### src/rtl/sprite_pos_scheduler.sv
// Round-robin collector of player/enemy/bullet position updates into a shadow set,
// committed to the live renderer-facing outputs once per frame at the vblank rising edge.
`timescale 1ns/1ps
module sprite_pos_scheduler #(
    parameter int X_MIN     = 21,
    parameter int X_MAX     = 609,
    parameter int Y_MIN     = 21,
    parameter int Y_MAX     = 459,
    parameter int PLAYER_X0 = 320,
    parameter int PLAYER_Y0 = 440,
    parameter int ENEMY_X0  = 320,
    parameter int ENEMY_Y0  = 40
) (
    input  logic        clock,
    input  logic        reset,
    input  logic        vblank,
    input  logic [2:0]  req,
    input  logic [29:0] req_x,
    input  logic [26:0] req_y,
    output logic [2:0]  gnt,
    output logic [9:0]  player_x,
    output logic [8:0]  player_y,
    output logic [9:0]  enemy_x,
    output logic [8:0]  enemy_y,
    output logic [9:0]  bullet_x,
    output logic [8:0]  bullet_y,
    output logic        bullet_live,
    output logic        frame_commit,
    output logic [2:0]  dirty,
    output logic [7:0]  overwrite_cnt
);

    localparam logic [9:0] XMIN_C = 10'(X_MIN);
    localparam logic [9:0] XMAX_C = 10'(X_MAX);
    localparam logic [8:0] YMIN_C = 9'(Y_MIN);
    localparam logic [8:0] YMAX_C = 9'(Y_MAX);
    localparam logic [9:0] PX0_C  = 10'(PLAYER_X0);
    localparam logic [8:0] PY0_C  = 9'(PLAYER_Y0);
    localparam logic [9:0] EX0_C  = 10'(ENEMY_X0);
    localparam logic [8:0] EY0_C  = 9'(ENEMY_Y0);

    typedef enum logic [1:0] {
        ST_ACCEPT = 2'd0,
        ST_COMMIT = 2'd1,
        ST_HOLD   = 2'd2
    } state_t;

    function automatic logic [9:0] clamp_x(input logic [9:0] v);
        logic [9:0] r;
        if (v < XMIN_C) begin
            r = XMIN_C;
        end else if (v > XMAX_C) begin
            r = XMAX_C;
        end else begin
            r = v;
        end
        return r;
    endfunction

    function automatic logic [8:0] clamp_y(input logic [8:0] v);
        logic [8:0] r;
        if (v < YMIN_C) begin
            r = YMIN_C;
        end else if (v > YMAX_C) begin
            r = YMAX_C;
        end else begin
            r = v;
        end
        return r;
    endfunction

    function automatic logic on_field(input logic [9:0] x, input logic [8:0] y);
        return (x >= XMIN_C) && (x <= XMAX_C) && (y >= YMIN_C) && (y <= YMAX_C);
    endfunction

    function automatic logic [1:0] inc_mod3(input logic [1:0] v);
        return (v == 2'd2) ? 2'd0 : v + 2'd1;
    endfunction

    state_t      state_q, state_d;
    logic [1:0]  rr_ptr_q, rr_ptr_d;
    logic        vblank_prev_q;

    logic [9:0]  sh_px_q, sh_px_d, sh_ex_q, sh_ex_d, sh_bx_q, sh_bx_d;
    logic [8:0]  sh_py_q, sh_py_d, sh_ey_q, sh_ey_d, sh_by_q, sh_by_d;
    logic        sh_blive_q, sh_blive_d;

    logic [9:0]  lv_px_q, lv_px_d, lv_ex_q, lv_ex_d, lv_bx_q, lv_bx_d;
    logic [8:0]  lv_py_q, lv_py_d, lv_ey_q, lv_ey_d, lv_by_q, lv_by_d;
    logic        lv_blive_q, lv_blive_d;

    logic [2:0]  dirty_q, dirty_d;
    logic [7:0]  ovr_q, ovr_d;
    logic        commit_q, commit_d;

    logic [2:0]  gnt_s;
    logic [1:0]  gidx_s;
    logic        found_s;
    logic [1:0]  cand_s;
    logic        rise_s;

    // Round-robin search starting just after the last granted requester; no grants in COMMIT or reset.
    always_comb begin
        gnt_s   = 3'b000;
        gidx_s  = 2'd0;
        found_s = 1'b0;
        cand_s  = inc_mod3(rr_ptr_q);
        if (!reset && (state_q != ST_COMMIT)) begin
            for (int k = 0; k < 3; k++) begin
                if (!found_s && req[cand_s]) begin
                    found_s = 1'b1;
                    gidx_s  = cand_s;
                end else begin
                    found_s = found_s;
                end
                cand_s = inc_mod3(cand_s);
            end
        end else begin
            found_s = 1'b0;
        end
        if (found_s) begin
            gnt_s = 3'b001 << gidx_s;
        end else begin
            gnt_s = 3'b000;
        end
    end

    assign rise_s = vblank && !vblank_prev_q;

    // Next-state computation: shadow writes, commit copy, frame state machine.
    always_comb begin
        state_d    = state_q;
        rr_ptr_d   = rr_ptr_q;
        sh_px_d    = sh_px_q;
        sh_py_d    = sh_py_q;
        sh_ex_d    = sh_ex_q;
        sh_ey_d    = sh_ey_q;
        sh_bx_d    = sh_bx_q;
        sh_by_d    = sh_by_q;
        sh_blive_d = sh_blive_q;
        lv_px_d    = lv_px_q;
        lv_py_d    = lv_py_q;
        lv_ex_d    = lv_ex_q;
        lv_ey_d    = lv_ey_q;
        lv_bx_d    = lv_bx_q;
        lv_by_d    = lv_by_q;
        lv_blive_d = lv_blive_q;
        dirty_d    = dirty_q;
        ovr_d      = ovr_q;
        commit_d   = (state_q == ST_COMMIT);

        if (found_s) begin
            rr_ptr_d        = gidx_s;
            dirty_d[gidx_s] = 1'b1;
            if (dirty_q[gidx_s] && (ovr_q != 8'd255)) begin
                ovr_d = ovr_q + 8'd1;
            end else begin
                ovr_d = ovr_q;
            end
            case (gidx_s)
                2'd0: begin
                    sh_px_d = clamp_x(req_x[9:0]);
                    sh_py_d = clamp_y(req_y[8:0]);
                end
                2'd1: begin
                    sh_ex_d = clamp_x(req_x[19:10]);
                    sh_ey_d = clamp_y(req_y[17:9]);
                end
                2'd2: begin
                    // Bullet keeps its raw position; off-field is signalled via bullet_live.
                    sh_bx_d    = req_x[29:20];
                    sh_by_d    = req_y[26:18];
                    sh_blive_d = on_field(req_x[29:20], req_y[26:18]);
                end
                default: begin
                    sh_px_d = sh_px_q;
                end
            endcase
        end else begin
            rr_ptr_d = rr_ptr_q;
        end

        case (state_q)
            ST_ACCEPT: begin
                // A grant taken on the rising-edge cycle counts toward the commit decision.
                if (rise_s) begin
                    state_d = ((dirty_q | gnt_s) != 3'b000) ? ST_COMMIT : ST_HOLD;
                end else begin
                    state_d = ST_ACCEPT;
                end
            end
            ST_COMMIT: begin
                lv_px_d    = sh_px_q;
                lv_py_d    = sh_py_q;
                lv_ex_d    = sh_ex_q;
                lv_ey_d    = sh_ey_q;
                lv_bx_d    = sh_bx_q;
                lv_by_d    = sh_by_q;
                lv_blive_d = sh_blive_q;
                dirty_d    = 3'b000;
                state_d    = vblank ? ST_HOLD : ST_ACCEPT;
            end
            ST_HOLD: begin
                if (!vblank) begin
                    state_d = ST_ACCEPT;
                end else begin
                    state_d = ST_HOLD;
                end
            end
            default: begin
                state_d = ST_ACCEPT;
            end
        endcase
    end

    // State and data registers with synchronous reset.
    always_ff @(posedge clock) begin
        if (reset) begin
            state_q       <= ST_ACCEPT;
            rr_ptr_q      <= 2'd2;
            vblank_prev_q <= 1'b1;
            sh_px_q       <= PX0_C;
            sh_py_q       <= PY0_C;
            sh_ex_q       <= EX0_C;
            sh_ey_q       <= EY0_C;
            sh_bx_q       <= 10'd0;
            sh_by_q       <= 9'd0;
            sh_blive_q    <= 1'b0;
            lv_px_q       <= PX0_C;
            lv_py_q       <= PY0_C;
            lv_ex_q       <= EX0_C;
            lv_ey_q       <= EY0_C;
            lv_bx_q       <= 10'd0;
            lv_by_q       <= 9'd0;
            lv_blive_q    <= 1'b0;
            dirty_q       <= 3'b000;
            ovr_q         <= 8'd0;
            commit_q      <= 1'b0;
        end else begin
            state_q       <= state_d;
            rr_ptr_q      <= rr_ptr_d;
            vblank_prev_q <= vblank;
            sh_px_q       <= sh_px_d;
            sh_py_q       <= sh_py_d;
            sh_ex_q       <= sh_ex_d;
            sh_ey_q       <= sh_ey_d;
            sh_bx_q       <= sh_bx_d;
            sh_by_q       <= sh_by_d;
            sh_blive_q    <= sh_blive_d;
            lv_px_q       <= lv_px_d;
            lv_py_q       <= lv_py_d;
            lv_ex_q       <= lv_ex_d;
            lv_ey_q       <= lv_ey_d;
            lv_bx_q       <= lv_bx_d;
            lv_by_q       <= lv_by_d;
            lv_blive_q    <= lv_blive_d;
            dirty_q       <= dirty_d;
            ovr_q         <= ovr_d;
            commit_q      <= commit_d;
        end
    end

    assign gnt           = gnt_s;
    assign player_x      = lv_px_q;
    assign player_y      = lv_py_q;
    assign enemy_x       = lv_ex_q;
    assign enemy_y       = lv_ey_q;
    assign bullet_x      = lv_bx_q;
    assign bullet_y      = lv_by_q;
    assign bullet_live   = lv_blive_q;
    assign frame_commit  = commit_q;
    assign dirty         = dirty_q;
    assign overwrite_cnt = ovr_q;

endmodule

### config.mk
export PLATFORM = ihp-sg13g2
export DESIGN_NAME = sprite_pos_scheduler
export DESIGN_NICKNAME = d
export VERILOG_FILES = /design/src/rtl/sprite_pos_scheduler.sv
export SDC_FILE = /design/constraint.sdc
export NUM_CORES = 1
export LEC_CHECK = 0
export ABC_AREA = 1
export BUFFER_PORTS_ARGS = -buffer_cell sg13g2_buf_2
export CAP_MARGIN = 0
export CORE_ASPECT_RATIO = 1.1
export CORE_MARGIN = 24
export CORE_UTILIZATION = 40
export CTS_BUF_LIST = sg13g2_buf_4
export CTS_CLUSTER_DIAMETER = 80
export CTS_CLUSTER_SIZE = 7
export DETAILED_ROUTE_END_ITERATION = 6
export GPL_ROUTABILITY_DRIVEN = 0
export PLACE_DENSITY = 0.63
export SLEW_MARGIN = 20
export SYNTH_ARGS = -nofsm -noshare
export SYNTH_HDL_FRONTEND = slang
export SYNTH_SLANG_ARGS = --single-unit
### constraint.sdc
create_clock -name clock -period 2.3 [get_ports clock]
set_clock_uncertainty 0.2 [all_clocks]
set_input_delay 0.115 -clock clock [delete_from_list [all_inputs] [get_ports clock]]
set_output_delay 0.115 -clock clock [all_outputs]
set_load 0.005 [all_outputs]
==> metrics.yaml, run 1 <==
final_layout:
  seqCellArea_um2: 6516
  layout-drive-gt1-share_pct: 19.23
  antenna_cells: 0
  nFillCells: 1546
  layout.nets: 1199
  stdcell_count: 1139
  final_common_cell: "buf_2"
  final_cell_mix: "139 x buf_2, 133 x dfrbpq_1, 133 x tiehi, 126 x inv_1, 114 x nand2_1"
  fin_area_um2: 15630
  area_delta_synth_final_pct: 38.34
  multiInputGateArea_um2: 3667
  finalCoreUtilization_pct: 57.50
yosys:
  synthSimpleGateAreaFrac_pct: 17.50
  synth_top_cell_area_share_pct: 57.66
  yosysTopAreaCell: "dfrbpq_1"
  synth_cells: 710
  synth-seq-area-share_pct: 57.66
  ys_ff_latch: 133
  yosys-top-cells-area: "dfrbpq_1 58%, o21ai_1 8.2%, nand2_1 7.4%"
  synth_compound_area_share_pct: 14.62
  synthMuxAreaShare_pct: 0
  synth_comb_area_leader: "simple AND/OR/NAND/NOR gates"
  synth_area_um2: 11300
  synthXorXnorAreaFrac_pct: 0.2569
  ys_types: 31
  yosys_warnings: 1
  synth.avg_cell_area_um2: 15.92
die:
  initial_core_util_pct: 41.56
  dieHeight_um: 224.3
  taps: 0
  coreArea_um2: 27190
  die_w_um: 208.3
  die_area_um2: 46710
  fp-row-count: 45
  num_io_pins: 136
timing:
  setup_viol: 0
  maxSlewViolCount: 0
  min_period_ps: 2158
  whs_ps: 28.92
  tns_ps: 0
  finalCritPeriodShare_pct: 93.84
  fin_ws_ps: 141.6
  maxSlewHeadroom_pct: 88.13
  hold_viol_final: 0
  worst_pin_slew_ps: 297.6
  drv_fanout: 1
  max_freq_ghz: 0.4633
  grt_setup_unrepaired: "no"
critical_path:
  r2r_start: "rr_ptr_q[1]"
  rr_worst_depth: 14
  cp.arrival_ps: 2220
  timing.rr.end: "sh_py_q[4]"
  crit_slowest_cell: "dlygate4sd3_1"
  worst-path-buf-inv: 5
  crit_top_cell: "nand3_1"
  path_cells: "buf_2 -> nor2_2 -> nand2_2 -> nand3_1 -> buf_1 -> nand3_1 -> nand2_1 -> nor2_1 -> nand2_2 -> inv_4 -> buf_1 -> nand3_1 -> dlygate4sd3_1 -> nand3b_1"
  cp_max_fo: 8
  r2r_slack_ps: 140
  path_depth: 14
  setup.worst_path.end_class: "flip-flop"
  cpPeakStageDelay_ps: 400
  start_kind: "flip-flop"
  crit_type: "flip-flop to flip-flop"
  cpLargestDelayFamily: "buffers and inverters"
  critical_path_required_ps: 2360
route:
  firstDrtPassIters: 4
  avgViaCountPerCell: 4.948
  wl_per_cell_um: 21.70
  num_vias: 5636
  antenna_left: 0
  initialDrtViolationCount: 254
  wl_um: 24720
  metal4_length_um: 376
  drcViolationCount: 0
  wl_metal2_um: 13920
  dr_wl_metal3_um: 10420
hold_path:
  hp-start: "req[2]"
  hold-path-cell-count: 7
  holdPathEnd: "rr_ptr_q[1]"
  min_path_type: "input pin to flip-flop"
global_routing:
  grt_util_all_layers_pct: 7.137
  grt_overflow_total: 0
  grt_max_degree: 17
  first_global_vias: 5869
  grt_first_pass_wirelength_um: 38330
  grt_antenna_before_repair: 0
pwr:
  power_density_nw_per_um2: 399.7
  leakagePower_nw: 801.2
  total_power_mw: 6.248
  ir_worst_vdd_mv: 6.727
placed_design:
  place.port_buffers: 135
  placed_cell_area_um2: 13390
  place_inst: 989
  pre_cts_slack_ps: 313.7
  hpwl_um: 18550
flow_run:
  maxCapViolations: 0
clocking:
  clock_tree.buffer_depth: 3
  clkLatencyLatePin_ps: 390
  cts_tree: "done"
  htreeDepth: 5
  numCtsBuffers: 49
  root_buffer: "buf_4"
  path_clk_slew_ps: 40
  clock_sinks: 133
outcome:
  failed_checks: "max-fanout violations"
  outcome: "complete, but fails checks"
Yosys cell counts, drive strengths merged:
| master | count |
|---|---|
| nand3 | 39 |
| inv | 126 |
| o21ai | 102 |
| dfrbpq | 133 |
| nand2b | 1 |
| nand4 | 3 |
| or2 | 1 |
| or4 | 1 |
| a21oi | 55 |
| buf | 33 |
| nor2 | 45 |
| a21o | 2 |
| a22oi | 15 |
| xnor2 | 2 |
| nand3b | 4 |
| nor3 | 12 |
| tiehi | 1 |
| nor2b | 5 |
| nor4 | 5 |
| nand2 | 123 |
| a221oi | 2 |
tightest hold or removal path, delay by kind of cell:
family / cells / cell delay, ps
AO/OA/AOI/OAI: 1 / 50
buffers and inverters: 2 / 110
AND/OR/NAND/NOR: 4 / 290
where the power goes:
part	internal [mW]	switching [mW]
registers	3.59	0.122
clock network	0.782	0.603
logic	0.512	0.640
total	4.88	1.36
state kept, by name, summed over array words and instances (netlist names), 2 cells and up:
signal	flops
sh_ex_q	10
sh_ey_q	9
state_q	2
player_x	10
bullet_y	9
sh_bx_q	10
enemy_x	10
sh_by_q	9
bullet_x	10
enemy_y	9
dirty	3
overwrite_cnt	8
player_y	9
sh_py_q	9
rr_ptr_q	2
sh_px_q	10
metal layers:
layer / vias up / global-route usage [%] / share of wire [%]
Metal3: 70 / 10.95 / 42
Metal5: - / 0 / 0
Metal2: 2445 / 18.28 / 56
Metal1: 3121 / - / -
Metal4: 0 / 0 / 1.5
cells by family (layout without fill, tap and decap cells):
| logic type | after synthesis | count (layout) |
|---|---|---|
| simple gates | 239 | 239 |
| compound gates | 176 | 176 |
| buf+inv | 159 | 456 |
| flops | 133 | 133 |
| xor+xnor | 2 | 2 |
| other cells | 1 | 133 |
cell type report:
| cell class | count | share of cell area (%) |
|---|---|---|
| inverters | 126 | 4.492 |
| tie cells | 133 | 6.175 |
| clock inverters | 5 | 0.1741 |
| repair buffers | 276 | 19.48 |
| multi-input cells | 417 | 23.46 |
| clock buffers | 49 | 4.550 |
| flip-flops and latches | 133 | 41.68 |
how the worst max path moves through the flow:
stage | from | end
CTS | rr_ptr_q[1] | sh_ex_q[1]
global placement | rr_ptr_q[1] | sh_ey_q[0]
detailed placement | rr_ptr_q[1] | sh_py_q[4]
global route | rr_ptr_q[1] | sh_py_q[2]
floorplan | rr_ptr_q[0] | overwrite_cnt[2]
finish | rr_ptr_q[1] | sh_py_q[4]
what timing repair did:
item                                   in CTS  in global routing
endpoints found under the hold margin      67                  0
setup buffers                               0                  9
pin swaps                                   0                  0
gates resized for setup                     1                  5
setup endpoints to repair                   1                 15
hold buffers                               87                  0
No activity file was read; power rests on OpenSTA's default activity.
==> inputs of run 2 (changes only) <==
CORE_ASPECT_RATIO = 1.25   (was 1.1)
==> metrics.yaml, run 2 (synthesis results as in run 1) <==
die:
  num_io_pins: 136
  die_area_um2: 46790
  coreArea_um2: 27830
  initial_core_util_pct: 40.61
  dieHeight_um: 235.9
  taps: 0
  die_w_um: 198.3
  fp-row-count: 49
timing:
  grt_setup_unrepaired: "no"
  max_freq_ghz: 0.4714
  fin_ws_ps: 178.5
  setup_viol: 0
  maxSlewViolCount: 0
  worst_pin_slew_ps: 296.9
  finalCritPeriodShare_pct: 92.24
  drv_fanout: 1
  tns_ps: 0
  hold_viol_final: 0
  min_period_ps: 2121
  maxSlewHeadroom_pct: 88.16
pwr:
  power_frac_comb_pct: 18.0
  ir_worst_vdd_mv: 5.314
  clockPowerShare_pct: 22.4
  p_sw_mw: 1.365
  total_power_mw: 6.224
  leakagePower_nw: 852.2
  p_sw_share_pct: 21.94
  power_frac_seq_pct: 59.5
  power_density_nw_per_um2: 400.1
  internal_power_mw: 4.858
final_layout:
  antenna_cells: 0
  nFillCells: 1571
  area_delta_synth_final_pct: 37.67
  final_cell_mix: "140 x buf_2, 133 x dfrbpq_1, 133 x tiehi, 126 x inv_1, 114 x nand2_1"
  multiInputGateArea_um2: 3663
  seqCellArea_um2: 6516
  layout.nets: 1189
  layout-drive-gt1-share_pct: 19.49
  final_common_cell: "buf_2"
global_routing:
  grt_max_degree: 17
  first_global_vias: 5794
  grt_antenna_before_repair: 0
  grt_util_all_layers_pct: 7.224
  grt_overflow_total: 0
  grt_first_pass_wirelength_um: 38350
critical_path:
  critical_path_required_ps: 2360
  crit_start: "rr_ptr_q[1]"
  crit_type: "flip-flop to flip-flop"
  crit_top_cell: "nor2_2"
  path_cells: "buf_2 -> nor2_2 -> nand2_2 -> nand3_1 -> nor2_2 -> a21oi_1 -> inv_2 -> nor2_2 -> nand2_2 -> buf_2 -> nor2_2 -> a22oi_1 -> dlygate4sd3_1 -> nand2_1"
  timing.rr.end: "sh_px_q[8]"
  start_kind: "flip-flop"
  crit_slowest_cell: "dlygate4sd3_1"
  worst-path-buf-inv: 4
  cpPeakStageDelay_ps: 390
  rr_worst_depth: 14
  r2r_start: "rr_ptr_q[1]"
  cpLargestDelayFamily: "buffers and inverters"
  setup.worst_path.end: "sh_px_q[8]"
  setup.worst_path.end_class: "flip-flop"
  cp_max_fo: 8
  r2r_slack_ps: 180
  path_depth: 14
  cp.arrival_ps: 2180
clocking:
  clock_sinks: 133
  path_clk_slew_ps: 40
  post-cts-setup-buffers: 0
  htreeDepth: 5
  numCtsBuffers: 49
  clkLatencyLatePin_ps: 390
  cts_tree: "done"
  root_buffer: "buf_4"
  clock_tree.buffer_depth: 3
placed_design:
  place.port_buffers: 135
  pre_cts_slack_ps: 386.8
  hpwl_um: 18300
route:
  firstDrtPassIters: 4
  avgViaCountPerCell: 5.002
  antenna_left: 0
  initialDrtViolationCount: 289
  wl_per_cell_um: 21.87
  drcViolationCount: 0
  num_vias: 5647
  wl_um: 24690
flow_run:
  maxCapViolations: 0
hold_path:
  min_path_type: "input pin to flip-flop"
  hold-path-cell-count: 8
outcome:
  outcome: "complete, but fails checks"
  failed_checks: "max-fanout violations"
==> run 2: through the flow <==
stage / hold slack [ps] / instance area, um2 / cells / utilization [%]
5_1_grt: 60.97 / 15560 / 1129 / 55.90
3_5_place_dp: 81.15 / 13400 / 989 / 48.16
3_3_place_gp: 77.36 / 13400 / 989 / 48.16
2_1_floorplan: 14.39 / 12260 / 842 / -
4_1_cts: 37.21 / 15550 / 1129 / 55.86
6_report: 76.61 / 15560 / 1129 / 55.90
==> run 2: how the worst min path moves through the flow <==
stage                         end         from  slack (ps)
floorplan              sh_ex_q[3]    req_x[13]          10
global placement      bullet_y[2]  bullet_y[2]          80
detailed placement    bullet_y[6]  bullet_y[6]          80
CTS                   rr_ptr_q[1]       req[0]          40
global route        vblank_prev_q       vblank          60
finish                rr_ptr_q[1]       req[0]          80
==> run 2: tightest hold or removal path, stage by stage <==
cell	delay [ps]
buf_2	70
nand2_1	80
nand3_1	70
nor2_2	50
nand3_1	60
nand2_1	70
nor2_2	80
a21oi_1	40
==> run 2: repair_timing <==
action | CTS | global route
endpoints found under the hold margin | 67 | 0
setup endpoints to repair | 0 | 10
hold buffers | 86 | 0
gates resized for setup | 0 | 5
==> run 2: cell type report <==
class                      instances  share of cell area [%]
inverter                         126                   4.514
multi-input combinational        417                   23.55
sequential                       133                   41.88
clock buffer                      49                   4.572
tie                              133                   6.205
timing repair buffer             266                   19.10
clock inverter                     5                  0.1749
==> run 2: power groups by stage <==
stage	sequential [mW]	combinational, mW	clock [mW]
after floorplan	3.71	0.749	0
after global placement	3.74	0.945	0
after detailed placement	3.74	0.956	0
after CTS	3.71	1.11	1.42
after global routing	3.73	1.27	1.54
final	3.70	1.12	1.40
==> run 2: per-layer routing <==
| metal | global-route usage (%) | vias to the layer above | routed length [um] |
|---|---|---|---|
| Metal1 | - | 3093 | - |
| Metal2 | 19.14 | 2444 | 13870 |
| Metal3 | 10.71 | 110 | 10090 |
| Metal4 | 0 | 0 | 732 |
| Metal5 | 0 | - | 0 |
==> inputs of run 3 (changes only) <==
SLEW_MARGIN = not set   (was 20)
clock period = 2.1 ns   (was 2.3 ns; I/O delays follow)
==> metrics.yaml, run 3 (synthesis results as in run 1) <==
critical_path:
  start_kind: "flip-flop"
  critical_path_required_ps: 2170
  cp.arrival_ps: 2030
  path_cells: "buf_2 -> nand2_2 -> nand3_1 -> nor2_2 -> nand3_1 -> nand2_1 -> nor2_2 -> nand2_2 -> inv_4 -> buf_1 -> o21ai_1 -> a21oi_1 -> dlygate4sd3_1"
  cp_max_fo: 8
  crit_type: "flip-flop to flip-flop"
  r2r_start: "rr_ptr_q[1]"
  crit_slowest_cell: "dlygate4sd3_1"
  timing.rr.end: "sh_py_q[2]"
  setup.worst_path.end_class: "flip-flop"
  r2r_slack_ps: 140
  cpPeakStageDelay_ps: 390
  rr_worst_depth: 13
final_layout:
  fin_area_um2: 15490
  layout.nets: 1185
  final_common_cell: "buf_2"
  layout-drive-gt1-share_pct: 19.73
  final_cell_mix: "138 x buf_2, 133 x tiehi, 131 x dfrbpq_1, 126 x inv_1, 114 x nand2_1"
  area_delta_synth_final_pct: 37.04
  antenna_cells: 0
  nFillCells: 1575
route:
  avgViaCountPerCell: 5.020
  antenna_left: 0
  wl_um: 24780
  metal4_length_um: 856
  num_vias: 5648
  initialDrtViolationCount: 299
  drcViolationCount: 0
  wl_metal2_um: 13920
  firstDrtPassIters: 5
  dr_wl_metal3_um: 10010
  wl_per_cell_um: 22.03
clocking:
  clkLatencyLatePin_ps: 390
  cts_tree: "done"
  path_clk_slew_ps: 40
  clock_tree.buffer_depth: 3
  numCtsBuffers: 49
  htreeDepth: 5
  root_buffer: "buf_4"
  clock_sinks: 133
timing:
  worst_pin_slew_ps: 314.8
  maxSlewHeadroom_pct: 87.45
  drv_fanout: 1
  max_freq_ghz: 0.5104
  hold_viol_final: 0
  maxSlewViolCount: 0
  setup_viol: 0
  finalCritPeriodShare_pct: 93.29
  grt_setup_unrepaired: "no"
  tns_ps: 0
  min_period_ps: 1959
global_routing:
  grt_first_pass_wirelength_um: 38150
  grt_max_degree: 17
  grt_util_all_layers_pct: 7.210
  grt_overflow_total: 0
  grt_antenna_before_repair: 0
  first_global_vias: 5832
die:
  dieHeight_um: 235.9
  coreArea_um2: 27830
  initial_core_util_pct: 40.61
  die_w_um: 198.3
  num_io_pins: 136
  die_area_um2: 46790
  fp-row-count: 49
  taps: 0
pwr:
  leakagePower_nw: 855.3
  ir_worst_vdd_mv: 7.737
  power_density_nw_per_um2: 438.6
placed_design:
  place.port_buffers: 135
  hpwl_um: 18220
  placed_cell_area_um2: 13400
outcome:
  outcome: "complete, but fails checks"
  failed_checks: "max-fanout violations"
hold_path:
  holdPathEnd: "rr_ptr_q[1]"
  hold-path-cell-count: 7
  min_path_type: "input pin to flip-flop"
  hp-start: "req[0]"
flow_run:
  maxCapViolations: 0
[run 3: power breakdown]
group / switching, mW / internal, mW / total (mW)
registers: 0.125 / 3.93 / 4.06
logic: 0.694 / 0.521 / 1.21
clock network: 0.663 / 0.856 / 1.52
[run 3: layout make-up]
cell class                      count  area, um2  share of cell area (%)
Inverter                          126      702.2                   4.534
Timing Repair Buffer              262       2878                   18.58
Clock inverter                      5      27.22                  0.1757
Tie cell                          133      965.3                   6.233
Sequential cell                   133       6519                   42.10
Multi-Input combinational cell    417       3683                   23.78
Clock buffer                       49      711.2                   4.593
[run 3: stage by stage]
stage | utilization, % | power (mW) | hold slack (ps) | setup slack [ps] | instances
floorplan | - | 4.883 | 4.391 | 600.7 | 842
detailed placement | 48.16 | 5.143 | 80.99 | 208.7 | 990
finish | 55.65 | 6.792 | 16.97 | 140.9 | 1125
global route | 55.65 | 7.144 | 22.36 | 6.671 | 1125
CTS | 55.53 | 6.813 | 39.88 | 22.28 | 1124
global placement | 48.16 | 5.117 | 77.23 | 274.3 | 990
[run 3: worst max path at each step]
stage	startpoint	end	slack (ps)	depth (start not counted)
final	rr_ptr_q[1]	sh_py_q[2]	140	13
after detailed placement	rr_ptr_q[1]	sh_py_q[5]	210	12
after floorplan	rr_ptr_q[0]	overwrite_cnt[2]	600	15
after CTS	rr_ptr_q[1]	sh_py_q[2]	20	13
after global routing	rr_ptr_q[1]	sh_py_q[2]	7	13
after global placement	rr_ptr_q[1]	sh_py_q[6]	270	12
[run 3: worst max-delay path, delay by kind of cell (launching register included)]
family | cells | cell delay [ps]
AOI/OAI and AO/OA | 2 | 150
buffers and inverters | 4 | 660
DFF | 1 | 200
and+or+nand+nor | 7 | 620
[run 3: per-layer routing]
metal | share of wire, % | GRT usage [%] | vias to the layer above
Metal1 | - | - | 3100
Metal2 | 56 | 19.12 | 2436
Metal3 | 40 | 10.40 | 112
Metal4 | 3.5 | 0.3539 | 0
Metal5 | 0 | 0 | -
[run 3: what timing repair did]
item	in CTS	in global routing
cloned	0	0
setup buffers	0	1
endpoints found under the setup margin	1	12
resized for setup	1	6
hold buffers	80	0
pin swaps	0	3
endpoints found under the hold margin	67	0
